$ cat config.mk
export PLATFORM = ihp-sg13g2
export DESIGN_NAME = inst_loader
export DESIGN_NICKNAME = d
export VERILOG_FILES = /design/src/rtl/inst_loader_pkg.sv /design/src/rtl/loader_byte_pair.sv /design/src/rtl/inst_loader.sv
export SDC_FILE = /design/constraint.sdc
export NUM_CORES = 1
export LEC_CHECK = 0
export BUFFER_PORTS_ARGS = -buffer_cell sg13g2_buf_2
export CORE_UTILIZATION = 40
export DETAILED_ROUTE_END_ITERATION = 12
export PLACE_DENSITY = 0.56
export SYNTH_ARGS = -nofsm -noshare
export SYNTH_HDL_FRONTEND = slang
export SYNTH_HIERARCHICAL = 1
export SYNTH_SLANG_ARGS = --single-unit
export TNS_END_PERCENT = 10
$ cat constraint.sdc
create_clock -name clk -period 1.75 [get_ports clk]
set_input_delay 0.0875 -clock clk [delete_from_list [all_inputs] [get_ports clk]]
set_output_delay 0.0875 -clock clk [all_outputs]
set_load 0.03 [all_outputs]
$ cat src/rtl/inst_loader_pkg.sv
// Shared definitions for the instruction-memory boot loader: FSM encoding,
// stream field order and the default memory depth used to size mem_interface.
package inst_loader_pkg;

    localparam int          STATE_W           = 4;
    localparam logic [15:0] DEFAULT_MEM_DEPTH = 16'd4096;

    typedef enum logic [STATE_W-1:0] {
        ST_IDLE    = 4'd0,
        ST_LEN_HI  = 4'd1,
        ST_LEN_LO  = 4'd2,
        ST_DATA_HI = 4'd3,
        ST_DATA_LO = 4'd4,
        ST_WRITE   = 4'd5,
        ST_CSUM    = 4'd6,
        ST_DONE    = 4'd7,
        ST_ERR     = 4'd8
    } state_t;

    // Order in which fields appear on the byte stream.
    typedef enum logic [1:0] {
        FLD_LEN_HI = 2'd0,
        FLD_LEN_LO = 2'd1,
        FLD_DATA   = 2'd2,
        FLD_CSUM   = 2'd3
    } field_t;

    function automatic logic accepts_byte(input state_t s);
        return (s == ST_LEN_HI) || (s == ST_LEN_LO) || (s == ST_DATA_HI) ||
               (s == ST_DATA_LO) || (s == ST_CSUM);
    endfunction

endpackage

$ cat src/rtl/loader_byte_pair.sv
// Pairs stream bytes into a 16-bit word (high byte first) and keeps a running
// XOR of every accepted byte for the trailing checksum compare.
module loader_byte_pair (
    input  logic        clk,
    input  logic        rst,
    input  logic        clear,
    input  logic        accept,
    input  logic        sel_hi,
    input  logic [7:0]  byte_in,
    output logic [15:0] word,
    output logic [7:0]  csum
);

    logic [7:0] hi_q;
    logic [7:0] lo_q;
    logic [7:0] csum_q;

    always_ff @(posedge clk) begin
        if (rst) begin
            hi_q   <= 8'd0;
            lo_q   <= 8'd0;
            csum_q <= 8'd0;
        end else if (clear) begin
            csum_q <= 8'd0;
        end else if (accept) begin
            csum_q <= csum_q ^ byte_in;
            if (sel_hi) begin
                hi_q <= byte_in;
            end else begin
                lo_q <= byte_in;
            end
        end
    end

    assign word = {hi_q, lo_q};
    assign csum = csum_q;

endmodule

$ cat src/rtl/inst_loader.sv
// Boot-time instruction memory writer: parses a length-prefixed byte stream,
// writes 16-bit words and releases the CPU only after the checksum matches.
module inst_loader
    import inst_loader_pkg::*;
#(
    parameter logic [15:0] BASE_ADDR = 16'd0,
    parameter logic [15:0] MEM_DEPTH = DEFAULT_MEM_DEPTH,
    parameter bit          BOOT_HOLD = 1'b1
) (
    input  logic        clk,
    input  logic        rst,
    input  logic        start,
    input  logic        in_valid,
    input  logic [7:0]  in_data,
    output logic        in_ready,
    output logic [15:0] mem_wraddress,
    output logic [15:0] mem_data,
    output logic        mem_wren,
    output logic        cpu_hold,
    output logic        done,
    output logic        error,
    output logic [15:0] words_loaded
);

    state_t      state;
    state_t      state_next;
    logic        fire;
    logic        start_fire;
    logic [15:0] len_q;
    logic [15:0] len_next;
    logic [15:0] wr_addr;
    logic [15:0] pair_word;
    logic [7:0]  csum;
    logic        pair_accept;
    logic        pair_sel_hi;

    assign in_ready    = accepts_byte(state);
    assign fire        = in_valid && in_ready;
    assign start_fire  = start && ((state == ST_IDLE) || (state == ST_DONE) || (state == ST_ERR));
    assign len_next    = {len_q[15:8], in_data};
    // The checksum byte itself is compared, never folded into the accumulator.
    assign pair_accept = fire && (state != ST_CSUM);
    assign pair_sel_hi = (state == ST_LEN_HI) || (state == ST_DATA_HI);

    loader_byte_pair u_pair (
        .clk     (clk),
        .rst     (rst),
        .clear   (start_fire),
        .accept  (pair_accept),
        .sel_hi  (pair_sel_hi),
        .byte_in (in_data),
        .word    (pair_word),
        .csum    (csum)
    );

    always_ff @(posedge clk) begin
        if (rst) begin
            state <= ST_IDLE;
        end else begin
            state <= state_next;
        end
    end

    always_comb begin
        state_next = state;
        case (state)
            ST_IDLE, ST_DONE, ST_ERR: begin
                if (start) state_next = ST_LEN_HI;
            end
            ST_LEN_HI: begin
                if (fire) state_next = ST_LEN_LO;
            end
            ST_LEN_LO: begin
                if (fire) begin
                    if (len_next > MEM_DEPTH) begin
                        state_next = ST_ERR;
                    end else if (len_next == 16'd0) begin
                        state_next = ST_CSUM;
                    end else begin
                        state_next = ST_DATA_HI;
                    end
                end
            end
            ST_DATA_HI: begin
                if (fire) state_next = ST_DATA_LO;
            end
            ST_DATA_LO: begin
                if (fire) state_next = ST_WRITE;
            end
            ST_WRITE: begin
                state_next = ((words_loaded + 16'd1) == len_q) ? ST_CSUM : ST_DATA_HI;
            end
            ST_CSUM: begin
                if (fire) state_next = (in_data == csum) ? ST_DONE : ST_ERR;
            end
            default: state_next = ST_IDLE;
        endcase
    end

    always_ff @(posedge clk) begin
        if (rst) begin
            len_q        <= 16'd0;
            wr_addr      <= 16'd0;
            words_loaded <= 16'd0;
            done         <= 1'b0;
            error        <= 1'b0;
            cpu_hold     <= BOOT_HOLD;
        end else begin
            if (start_fire) begin
                done         <= 1'b0;
                error        <= 1'b0;
                words_loaded <= 16'd0;
                cpu_hold     <= 1'b1;
            end
            if ((state == ST_LEN_HI) && fire) len_q[15:8] <= in_data;
            if ((state == ST_LEN_LO) && fire) len_q[7:0]  <= in_data;
            if ((state == ST_DATA_LO) && fire) wr_addr <= BASE_ADDR + words_loaded;
            if (state == ST_WRITE) words_loaded <= words_loaded + 16'd1;
            // An aborted load keeps the CPU held so a partial image never runs.
            if ((state != ST_ERR) && (state_next == ST_ERR)) error <= 1'b1;
            if ((state == ST_CSUM) && (state_next == ST_DONE)) begin
                done     <= 1'b1;
                cpu_hold <= 1'b0;
            end
        end
    end

    assign mem_wren      = (state == ST_WRITE);
    assign mem_wraddress = wr_addr;
    assign mem_data      = pair_word;

endmodule

Word-level counts from Yosys, hierarchy flattened

Cells that the tools add are included.

Add/sub/neg operators: 1
Order comparisons: 1
Equal/unequal tests: 14
Muxes and demuxes: 18
Bitwise gates (word level): 3
Reduce and logical (&&, ||, !) cells: 24

Operator list:

| operator                | number |
|---|---|
| $mux W16                | 2 |
| $mux W4                 | 8 |
| $pmux W4 S7             | 1 |
| $eq A4 B3 Y1 const B    | 5 |
| $add A16 B1 Y16 const B | 1 |
| $eq A16 B16 Y1          | 1 |
| $gt A16 B13 Y1 const B  | 1 |
| $logic_not A16 Y1       | 1 |
| $eq A4 B2 Y1 const B    | 2 |
| $eq A4 B4 Y1 const B    | 2 |
| $eq A8 B8 Y1            | 1 |
| $logic_and A1 B1 Y1     | 8 |
| $xor A8 B8 Y8           | 1 |
| $logic_or A1 B1 Y1      | 7 |
| $mux W3                 | 2 |
| $reduce_and A3 Y1       | 2 |
| $reduce_bool A2 Y1      | 3 |
| $mux W1                 | 5 |
| $eq A4 B1 Y1 const B    | 1 |
| $logic_not A4 Y1        | 1 |
| $ne A4 B3 Y1 const B    | 1 |
| $ne A4 B4 Y1 const B    | 1 |
| $reduce_or A3 Y1        | 1 |
| $not A1 Y1              | 2 |
| $reduce_or A2 Y1        | 1 |

Register bits: 79
Bits of input ports: 12
Output and inout port bits: 53
Logic and storage cells: 72

Longest topological paths before layout

Gate-level depths: netlist of run 1.

Word-level depth: 11
Depth in mapped cells: 9
Gate-level depth less buffers: 7

Modules after synthesis

The synthesis of run 1 kept the hierarchy.

Modules (own cells, without submodules):

| module           | instances | cells an instance | area an instance (um^2) | seq. area each (um^2) |
|---|---|---|---|---|
| inst_loader      | 1         | 411               | 6,034.5                 | 2,694.4 |
| loader_byte_pair | 1         | 99                | 2,061.2                 | 1,175.7 |

Least setup slack after synthesis of run 1

No wires, ideal clock.

Path kind: reg2reg
Start: register state[0]
End: register u_pair.lo_q[3]
Setup time: 0.122 ns
Arrival time: 1.617 ns
Required time: 1.628 ns
Setup slack: 0.011 ns
Stages on the path, launching flop included: 10
Path buffers: 2
Period minus slack after synthesis: 1.739 ns
Cell sequence: dfrbpq_1 -> buf_1 -> inv_1 -> nor2_1 -> nor3_1 -> and3_1 -> buf_16 -> inv_8 -> nor3_2 -> mux2_1

Longest elaborated chain between the ends: 8
Elaborated cells on any way between the ends: 22
Those cells by class: eq/ne (8); bitwise (2); reduce/logical (12)

RTL lines:

| what                                                | line                   | RTL |
|---|---|---|
| from (decl)                                         | inst_loader.sv:25      | `state_t state;` |
| from (signal assigned)                              | inst_loader.sv:60      | `state <= state_next;` |
| $eq A4 B1 Y1 / $eq A4 B2 Y1 (equally long branches) | inst_loader_pkg.sv:29  | `return (s == ST_LEN_HI) \|\| (s == ST_LEN_LO) \|\| (s == ST_DATA_HI) \|\|` |
| $logic_or A1 B1 Y1 (3 in a row)                     | inst_loader_pkg.sv:29  |  |
| $logic_or A1 B1 Y1 *                                | inst_loader_pkg.sv:30  | `(s == ST_DATA_LO) \|\| (s == ST_CSUM);` |
| named net in_ready                                  | inst_loader.sv:15      | `output logic in_ready,` |
| $logic_and A1 B1 Y1 *                               | inst_loader.sv:38      | `assign fire = in_valid && in_ready;` |
| $logic_and A1 B1 Y1 *                               | inst_loader.sv:42      | `assign pair_accept = fire && (state != ST_CSUM);` |
| named net pair_accept                               | inst_loader.sv:34      | `logic pair_accept;` |
| $reduce_and A3 Y1 (no source line) *                | --                     |  |
| to (signal assigned)                                | loader_byte_pair.sv:30 | `lo_q <= byte_in;` |
| to (decl)                                           | loader_byte_pair.sv:15 | `logic [7:0] lo_q;` |

The timed path passes the listed nets; every way through them passes the cells marked *.
A chain may end at the register's enable or synchronous reset.

Final worst setup path of run 1

Start: register words_loaded[2]
End: register state[2]

Longest elaborated chain between the ends: 4

RTL lines:

| what                   | line               | RTL |
|---|---|---|
| from (decl)            | inst_loader.sv:22  | `output logic [15:0] words_loaded` |
| from (signal assigned) | inst_loader.sv:118 | `if (state == ST_WRITE) words_loaded <= words_loaded + 16'd1;` |
| $add A16 B1 Y16        | inst_loader.sv:91  | `state_next = ((words_loaded + 16'd1) == len_q) ? ST_CSUM : ST_DATA_HI;` |
| $eq A16 B16 Y1         | inst_loader.sv:91  |  |
| $mux W3                | inst_loader.sv:91  |  |
| $pmux W4 S7            | inst_loader.sv:66  | `case (state)` |

Every way passes these cells.

==> results.ini, run 1 <==
[logic_synthesis]
synth_area_per_cell_sq_um = 15.9
synth_ff_type = dfrbpq_1
synthCells = 510
synthMuxAreaShare_pct = 3.81
ys.warnings.count = 4
synth_comb_area_leader = simple AND/OR/NAND/NOR gates
synth_compound_area_share_pct = 11.6
synth_xor_area_share_pct = 5.92
yosysUniqueCellTypes = 32
synth_seq_cells = 79
ys_seq_area_share_pct = 47.8
yosys.area_share.simple_pct = 26.1
synthesis.area_sq_mm = 0.00810

[timing]
maxSlewViolCount = 0
setup_tns_ps = 0
finalCritPeriodShare_pct = 90.9
period_minus_slack_ps = 1590
setup_viol = 0
hold_viol = 0
holdWs_ps = 26.1
max_clock_freq_ghz = 0.629
drv_fanout = 1
rsz0062_at_grt = false
tightest_slew_ps = 535
slew_headroom_pct = 78.7
final.setup.worst_slack_ps = 159
fin_skew_ps = 2.87

[grt]
grt_antenna_before_repair = 0
grt_pass1_vias = 4039
grt_overflow = 0
gr-usage-all-layers_pct = 7.67
grt_pass1_wl_um = 27100
grt_start_max_net_pins = 17

[power_and_ir_drop]
p_seq_share_pct = 52.8
p_leak_uw = 0.649
powerDensity_mw_per_mm2 = 473
p_switching_uw = 788
peakVddDrop_mv = 11.4
intPower_uw = 3970
pwr-share-clk_pct = 41.0
p_comb_share_pct = 6.1
switching_share_pct = 16.5

[place]
port_buffers = 64
dp_hpwl_um = 13100
gp_congestion = 0.495
placedCellCount = 668
place_ws_ps = 76.9
postPlaceCellArea_sq_mm = 0.00929

[clock_tree]
cts-root-buf = buf_8
path_clk_slew_ps = 30
htree_num_levels = 4
cts_tree = built
cts.path.max_buffers = 2
clk_latency_ps = 290
holdBufCountCts = 0
cts_inserted_buffers = 17
cts.sinks = 79

[finish]
antenna_cells = 0
fin_area_sq_mm = 0.0101
syn2layout_area_growth_pct = 24.2
multi_input_area_sq_mm = 0.00384
final_nets = 699
regArea_sq_mm = 0.00387
layout_commonest_cell = nand2_1
fillCellCount = 1192
drive_gt1_share_pct = 13.1
instances_no_fill = 686
layout_common_cells = nand2_1, tiehi, dfrbpq_1, buf_2, a21oi_1

[worst_setup_path]
critPathLaunch = words_loaded[2]
startpoint_type = flop
timing.rr.start = words_loaded[2]
endpoint_kind = flop
cp.arrival_ps = 1770
crit_fanout = 8
critPathKind = reg2reg
r2r_cells = 7
reg2reg_setup_slack_ps = 160
required_ps = 1920

[die]
die_y_um = 177
dieArea_sq_mm = 0.0314
pin_count = 65
core_area_sq_mm = 0.0198
fp.dieW_um = 177
n_tap_cell = 0
start_util_pct = 40.9
rows = 37

[detailed_routing]
wl_per_cell_um = 24.8
antenna_left = 0
route.detailed.drc = 0
drtIter0Drc = 153
wl_um = 17000
via_count = 3948
vias_per_cell = 5.76
drtPass1Iterations = 4

[run]
maxCapViolCount = 0

[worst_hold_path]
hold_path.class = in2reg
holdPathStages = 3
hp-start = in_data[4]

[outcome]
violations = fanout limit
status = finished, violations left

state kept, by name, indices dropped and copies added, names as in the netlist, 4 cells and up:
name           count
len_q             16
mem_wraddress     16
words_loaded      16
u_pair/csum        8
u_pair/hi_q        8
u_pair/lo_q        8
state              4
stage by stage:
step	utilization, %	power [uW]
after floorplan	-	2740
after global placement	46.9	2820
after detailed placement	46.9	2820
after CTS	50.7	4800
after global routing	50.8	4910
final	50.8	4760
cell type report:
class / instances / share of cell area [%]
Inverter: 13 / 0.830
Clock inverter: 1 / 0.0541
Clock buffer: 17 / 7.45
Sequential cell: 79 / 38.5
Timing Repair Buffer: 111 / 9.24
Multi-Input combinational cell: 386 / 38.2
Tie cell: 79 / 5.70
metal layers:
layer	GRT usage [%]	routed length [um]
Metal2	19.1	9000
Metal3	12.3	7710
Metal4	0	322
Metal5	0	0
synthesized netlist by cell type, types with 12 or more instances:
cell type	number	share of area (%)
nand2_1	81	7.3
dfrbpq_1	79	48
a21oi_1	64	7.2
nor2_1	37	3.3
nor2b_1	31	3.5
buf_1	27	2.4
o21ai_1	19	2.1
xor2_1	19	3.4
mux2_1	17	3.8
xnor2_1	14	2.5
inv_1	12	0.81
worst paths after layout:
path	endpoint
worst min register to register	mem_wraddress[6]
worst max register to register	state[2]
worst max-delay path	state[2]
worst min-delay path	len_q[4]
cell families (layout without fill, tap and decap cells):
family / after synthesis / after routing
flops: 79 / 79
compound gates: 98 / 98
simple gates: 238 / 238
mux: 17 / 17
buf+inv: 43 / 142
xor+xnor: 33 / 33
other cells: 2 / 79
critical path: stages, from the launching register on:
cell and delay (ps):
dfrbpq_2 230, and4_1 260, buf_1 160, a21oi_1 110
nor3_1 130, a221oi_1 120, nor4_1 290, a21o_1 180
power by group through the flow:
stage | Sequential (uW) | Clock [uW] | Combinational [uW]
after detailed placement | 2540 | 0 | 289
after global placement | 2530 | 0 | 287
after floorplan | 2540 | 0 | 198
final | 2510 | 1950 | 293
after global routing | 2520 | 2070 | 327
after CTS | 2510 | 2000 | 290
repair_timing:
item | 4_1_cts | 5_1_grt
gates resized for setup | 0 | 4
setup buffers | 0 | 0
setup endpoints to repair | 0 | 3
(Power assumes the default switching activity.)
==> run 2, diff against run 1 <==
- ABC_AREA: unset -> 1
==> results.ini, run 2 <==
[worst_setup_path]
required_ps = 1920
crit_path_cell_trace = nand3_1 > nor3_2 > nand4_1 > nor3_2 > buf_1 > nand2_1 > xor2_1 > xnor2_1 > nand3_1 > nor2b_2 > nand4_1 > a21oi_1
timing.rr.start = words_loaded[1]
crit_family = simple AND/OR/NAND/NOR gates
endpoint = state[2]
crit_cells = 12
startpoint_type = flop
endpoint_kind = flop
reg2reg_setup_slack_ps = 70
critPathKind = reg2reg
slowest_delay_ps = 200
r2r-end = state[2]
cp_slowest_cell = dfrbpq_2
cp.arrival_ps = 1840
r2r_cells = 12
path_buf_inv = 1
crit_fanout = 3
critPathLaunch = words_loaded[1]

[logic_synthesis]
ys_seq_area_share_pct = 49.7
ys.warnings.count = 4
synthesis.area_sq_mm = 0.00779
synthTopCellsByArea = dfrbpq_1, nand2_1, a21oi_1
synth_commonest_cells = nand2_1, inv_1, dfrbpq_1
yosysUniqueCellTypes = 29
synth_area_per_cell_sq_um = 14.5
yosys.area.top_type = dfrbpq_1
synthCells = 538
synth_ff_type = dfrbpq_1
post-synth-top-count-cell = nand2_1
synth_seq_cells = 79
synth_top_area_share_pct = 49.7

[place]
placedCellCount = 705
dp_hpwl_um = 11500
place_ws_ps = 41.3
gp_congestion = 0.508
port_buffers = 64

[timing]
final.setup.worst_slack_ps = 72.9
tightest_slew_ps = 267
setup_tns_ps = 0
drv_fanout = 1
setup_viol = 0
slew_headroom_pct = 89.4
fin_skew_ps = 6.34
finalCritPeriodShare_pct = 95.8
period_minus_slack_ps = 1680
max_clock_freq_ghz = 0.596
rsz0062_at_grt = true
hold_viol = 0
maxSlewViolCount = 0

[detailed_routing]
antenna_left = 0
drtIter0Drc = 158
wl_um = 14800
drtPass1Iterations = 4
route.detailed.drc = 0
via_count = 3811
wl_per_cell_um = 19.8
vias_per_cell = 5.09

[finish]
multi_input_area_sq_mm = 0.00327
regArea_sq_mm = 0.00388
layout_commonest_cell = nand2_1
fillCellCount = 1104
drive_gt1_share_pct = 15.4
instances_no_fill = 749
antenna_cells = 0
fin_util_pct = 53.2
syn2layout_area_growth_pct = 29.4
layout_common_cells = nand2_1, inv_1, tiehi, dfrbpq_1, buf_2
final_nets = 748

[grt]
grt_antenna_before_repair = 0
grt_overflow = 0
gr-usage-all-layers_pct = 6.80
grt_pass1_vias = 3804
grt_start_max_net_pins = 17
grt_pass1_wl_um = 23800

[die]
rows = 36
die_y_um = 175
pin_count = 65
fp.dieW_um = 175
dieArea_sq_mm = 0.0305
n_tap_cell = 0
core_area_sq_mm = 0.0189
start_util_pct = 41.1

[clock_tree]
path_clk_slew_ps = 30
cts_inserted_buffers = 17
htree_num_levels = 4
cts_tree = built
cts-root-buf = buf_8
cts.path.max_buffers = 2
cts.sinks = 79
clk_latency_ps = 300

[outcome]
status = finished, violations left
violations = fanout limit

[power_and_ir_drop]
p_leak_uw = 0.603
peakVddDrop_mv = 37.3
powerDensity_mw_per_mm2 = 475

[worst_hold_path]
hold_path.class = in2reg

[run]
maxCapViolCount = 0

==> run 2: cell types whose count changed in the layout (fill, tap and decap cells not counted), sizes merged, moves of 15 or more <==
cell   change
inv       +68
nand3     +25
buf       +24
nor2b     -20
mux2      -17
nand2     +16
o21ai     +15
==> run 2: what timing repair did <==
item                                    in CTS  in global routing
hold buffers                                 0                  0
gates resized for setup                      0                 10
endpoints found under the setup margin       0                  6
setup buffers                                0                 12
==> run 2: worst register-to-register path: cells and delay by family, from the launching register on <==
family | cells | stage delay, ps
xor+xnor | 2 | 250
compound gates | 1 | 80
buf+inv | 1 | 120
flops | 1 | 200
simple gates | 8 | 910
==> run 2: how the worst min path moves through the flow <==
stage,start,endpoint,slack (ps),cells after the start
6_report,start,state[3],50,4
5_1_grt,start,state[3],40,4
4_1_cts,start,state[3],30,4
3_5_place_dp,mem_wraddress[10],mem_wraddress[10],280,2
3_3_place_gp,mem_wraddress[5],mem_wraddress[5],270,2
2_1_floorplan,rst,words_loaded[1],140,1
==> run 2: power by group <==
group	switching (uW)	total (uW)	internal, uW
combinational	146	222	75.9
clock	614	2070	1460
sequential	11.7	2490	2480
total	772	4790	4020
==> run 2: logic make-up (layout without fill, tap and decap cells) <==
family | count (synthesis) | after routing | share of synthesized area (%)
AND/OR/NAND/NOR | 236 | 236 | 26.3
other | 2 | 79 | 0.186
buffers and inverters | 100 | 234 | 8.08
XOR/XNOR | 21 | 21 | 3.91
AO/OA/AOI/OAI | 100 | 100 | 11.9
flip-flops | 79 | 79 | 49.7
==> run 2: per-layer routing <==
layer / up-vias / GRT usage, % / wire length, um
Metal1: 2133 / - / -
Metal2: 1613 / 17.2 / 7960
Metal3: 65 / 10.6 / 6520
Metal4: 0 / 0.133 / 369
Metal5: - / 0 / 0
==> run 2: area by class of cell <==
| cell class | count | area share, % |
|---|---|---|
| Clock buffer | 31 | 8.45 |
| Clock inverter | 1 | 0.0540 |
| Inverter | 81 | 4.45 |
| Multi-Input combinational cell | 357 | 32.5 |
| Sequential cell | 79 | 38.5 |
| Tie cell | 79 | 5.69 |
| Timing Repair Buffer | 121 | 10.4 |
==> run 2: through the flow <==
step                hold slack [ps]  area, sq um  total power (uW)
floorplan                       140         8350              2660
global placement                273         9090              2740
detailed placement              277         9090              2740
CTS                            27.1         9940              4830
global route                   43.4        10100              4950
finish                         47.0        10100              4790
==> run 3, diff against run 2 <==
- SYNTH_HIERARCHICAL: 1 -> unset
==> results.ini, run 3 <==
[worst_setup_path]
cp_slowest_cell = dfrbpq_1
slowest_delay_ps = 220
required_ps = 1960
crit_fanout = 4
endpoint_kind = flop
critPathKind = reg2reg
startpoint_type = flop
crit_path_cell_trace = inv_1 > nor3_2 > nand4_1 > nor3_2 > nand4_1 > buf_2 > nor3_2 > nand2_1 > nand2_1 > nand3_1 > nand2_1 > nand4_1 > a21oi_1
cp.arrival_ps = 1930

[clock_tree]
path_clk_slew_ps = 30
cts.sinks = 79
clk_latency_ps = 340
cts-root-buf = buf_4
htree_num_levels = 4
cts.path.max_buffers = 2
cts_inserted_buffers = 17
cts_tree = built

[timing]
period_minus_slack_ps = 1730
setup_viol = 0
setup_tns_ps = 0
hold_viol = 0
tightest_slew_ps = 254
drv_fanout = 1
maxSlewViolCount = 0
slew_headroom_pct = 89.9
finalCritPeriodShare_pct = 98.6
max_clock_freq_ghz = 0.580
rsz0062_at_grt = true
fin_skew_ps = 6.92

[logic_synthesis]
synth_seq_cells = 79
synth_commonest_cells = inv_1, a21oi_1, dfrbpq_1
ys_seq_area_share_pct = 51.3
ys.warnings.count = 1
synthCells = 513
synth_area_per_cell_sq_um = 14.7
post-synth-top-count-cell = inv_1
synth_ff_type = dfrbpq_1
synthesis.area_sq_mm = 0.00754
yosys.area.top_type = dfrbpq_1
yosysUniqueCellTypes = 26
synth_top_area_share_pct = 51.3
synthTopCellsByArea = dfrbpq_1, a21oi_1, o21ai_1

[detailed_routing]
route.detailed.drc = 0
drtPass1Iterations = 4
drtIter0Drc = 118
wl_um = 14400
wl_per_cell_um = 20.4
antenna_left = 0
via_count = 3664
vias_per_cell = 5.19

[finish]
final_nets = 705
instances_no_fill = 706
antenna_cells = 0
fin_area_sq_mm = 0.00934
fin_util_pct = 51.6
syn2layout_area_growth_pct = 23.9
fillCellCount = 1106
regArea_sq_mm = 0.00387
drive_gt1_share_pct = 14.4
layout_commonest_cell = inv_1
multi_input_area_sq_mm = 0.00293
layout_common_cells = inv_1, a21oi_1, tiehi, dfrbpq_1, buf_2

[die]
die_y_um = 172
n_tap_cell = 0
start_util_pct = 41.7
dieArea_sq_mm = 0.0297
pin_count = 65
fp.dieW_um = 172
core_area_sq_mm = 0.0181
rows = 35

[place]
dp_hpwl_um = 11100
placedCellCount = 670
port_buffers = 64
gp_congestion = 0.498
postPlaceCellArea_sq_mm = 0.00876

[worst_hold_path]
hold_path.class = in2reg

[power_and_ir_drop]
p_leak_uw = 0.579
peakVddDrop_mv = 6.19
powerDensity_mw_per_mm2 = 429

[grt]
grt_pass1_vias = 3673
grt_overflow = 0
grt_start_max_net_pins = 17
gr-usage-all-layers_pct = 6.76
grt_antenna_before_repair = 0
grt_pass1_wl_um = 22700

[outcome]
status = finished, violations left
violations = fanout limit

[run]
maxCapViolCount = 0

==> run 3: cell count changes after synthesis, sizes merged, moves of 7 or more <==
| cell | change |
|---|---|
| nor2 | -15 |
| nand2 | -25 |
| nor2b | -9 |
| buf | +12 |
| nand2b | -9 |
| and3 | -7 |
| nor3 | -14 |
| o21ai | +27 |
| a21oi | +17 |
==> run 3: timing repair <==
action / CTS / global route
hold buffers: 1 / 0
setup endpoints to repair: 1 / 2
setup buffers: 1 / 2
resized for setup: 1 / 8
endpoints found under the hold margin: 1 / 0
pin swaps: 1 / 4
==> run 3: cell type report <==
| class | count | area share [%] |
|---|---|---|
| multi-input cells | 317 | 31.4 |
| flip-flops and latches | 79 | 41.5 |
| clock buffers | 31 | 5.28 |
| inverters | 85 | 4.97 |
| clock inverters | 1 | 0.0583 |
| repair buffers | 114 | 10.7 |
| tie cells | 79 | 6.14 |
==> run 3: metrics by stage <==
| stage | worst slack, ps | hold WS [ps] | power, uW |
|---|---|---|---|
| 2_1_floorplan | 12.4 | 248 | 2670 |
| 3_3_place_gp | 93.9 | 275 | 2740 |
| 3_5_place_dp | 12.5 | 278 | 2740 |
| 4_1_cts | 15.7 | 0.514 | 4050 |
| 5_1_grt | -134 | 3.34 | 4150 |
| 6_report | 24.9 | 5.56 | 4000 |
==> run 3: kinds of logic (layout without fill, tap and decap cells) <==
kind of cell | Yosys count | in the layout | share of synthesized area, %
xor gates and xnor gates | 21 | 21 | 4.04
DFF | 79 | 79 | 51.3
other | 1 | 79 | 0.0963
buffers and inverters | 116 | 231 | 9.82
and+or+nand+nor | 153 | 153 | 17.3
AOI/OAI and AO/OA | 143 | 143 | 17.4
==> run 3: final timing paths <==
kind	start	endpoint	slack, ps	cells after the start
hold reg to reg	mem_wraddress[11]	mem_wraddress[11]	280	2
setup / recovery	words_loaded[2]	state[2]	20	13
setup reg to reg	words_loaded[2]	state[2]	20	13
hold / removal	start	state[3]	6	4
==> run 3: power by group <==
part	switching (uW)	internal, uW	total [uW]
combinational	151	66.5	217
sequential	13.6	2490	2500
clock	504	780	1290
==> run 3: routing by layer <==
layer   vias up  global-route usage [%]  routed length, um
Metal5        -                       0                  0
Metal1     2031                       -                  -
Metal4        0                       0                207
Metal2     1581                    16.3               7580
Metal3       52                    11.2               6590
==> run 3: critical path, delay by kind of cell, from the launching register on <==
kind | cells | cell delay [ps]
buffers and inverters | 2 | 180
AOI/OAI and AO/OA | 1 | 80
and+or+nand+nor | 10 | 1100
DFF | 1 | 220
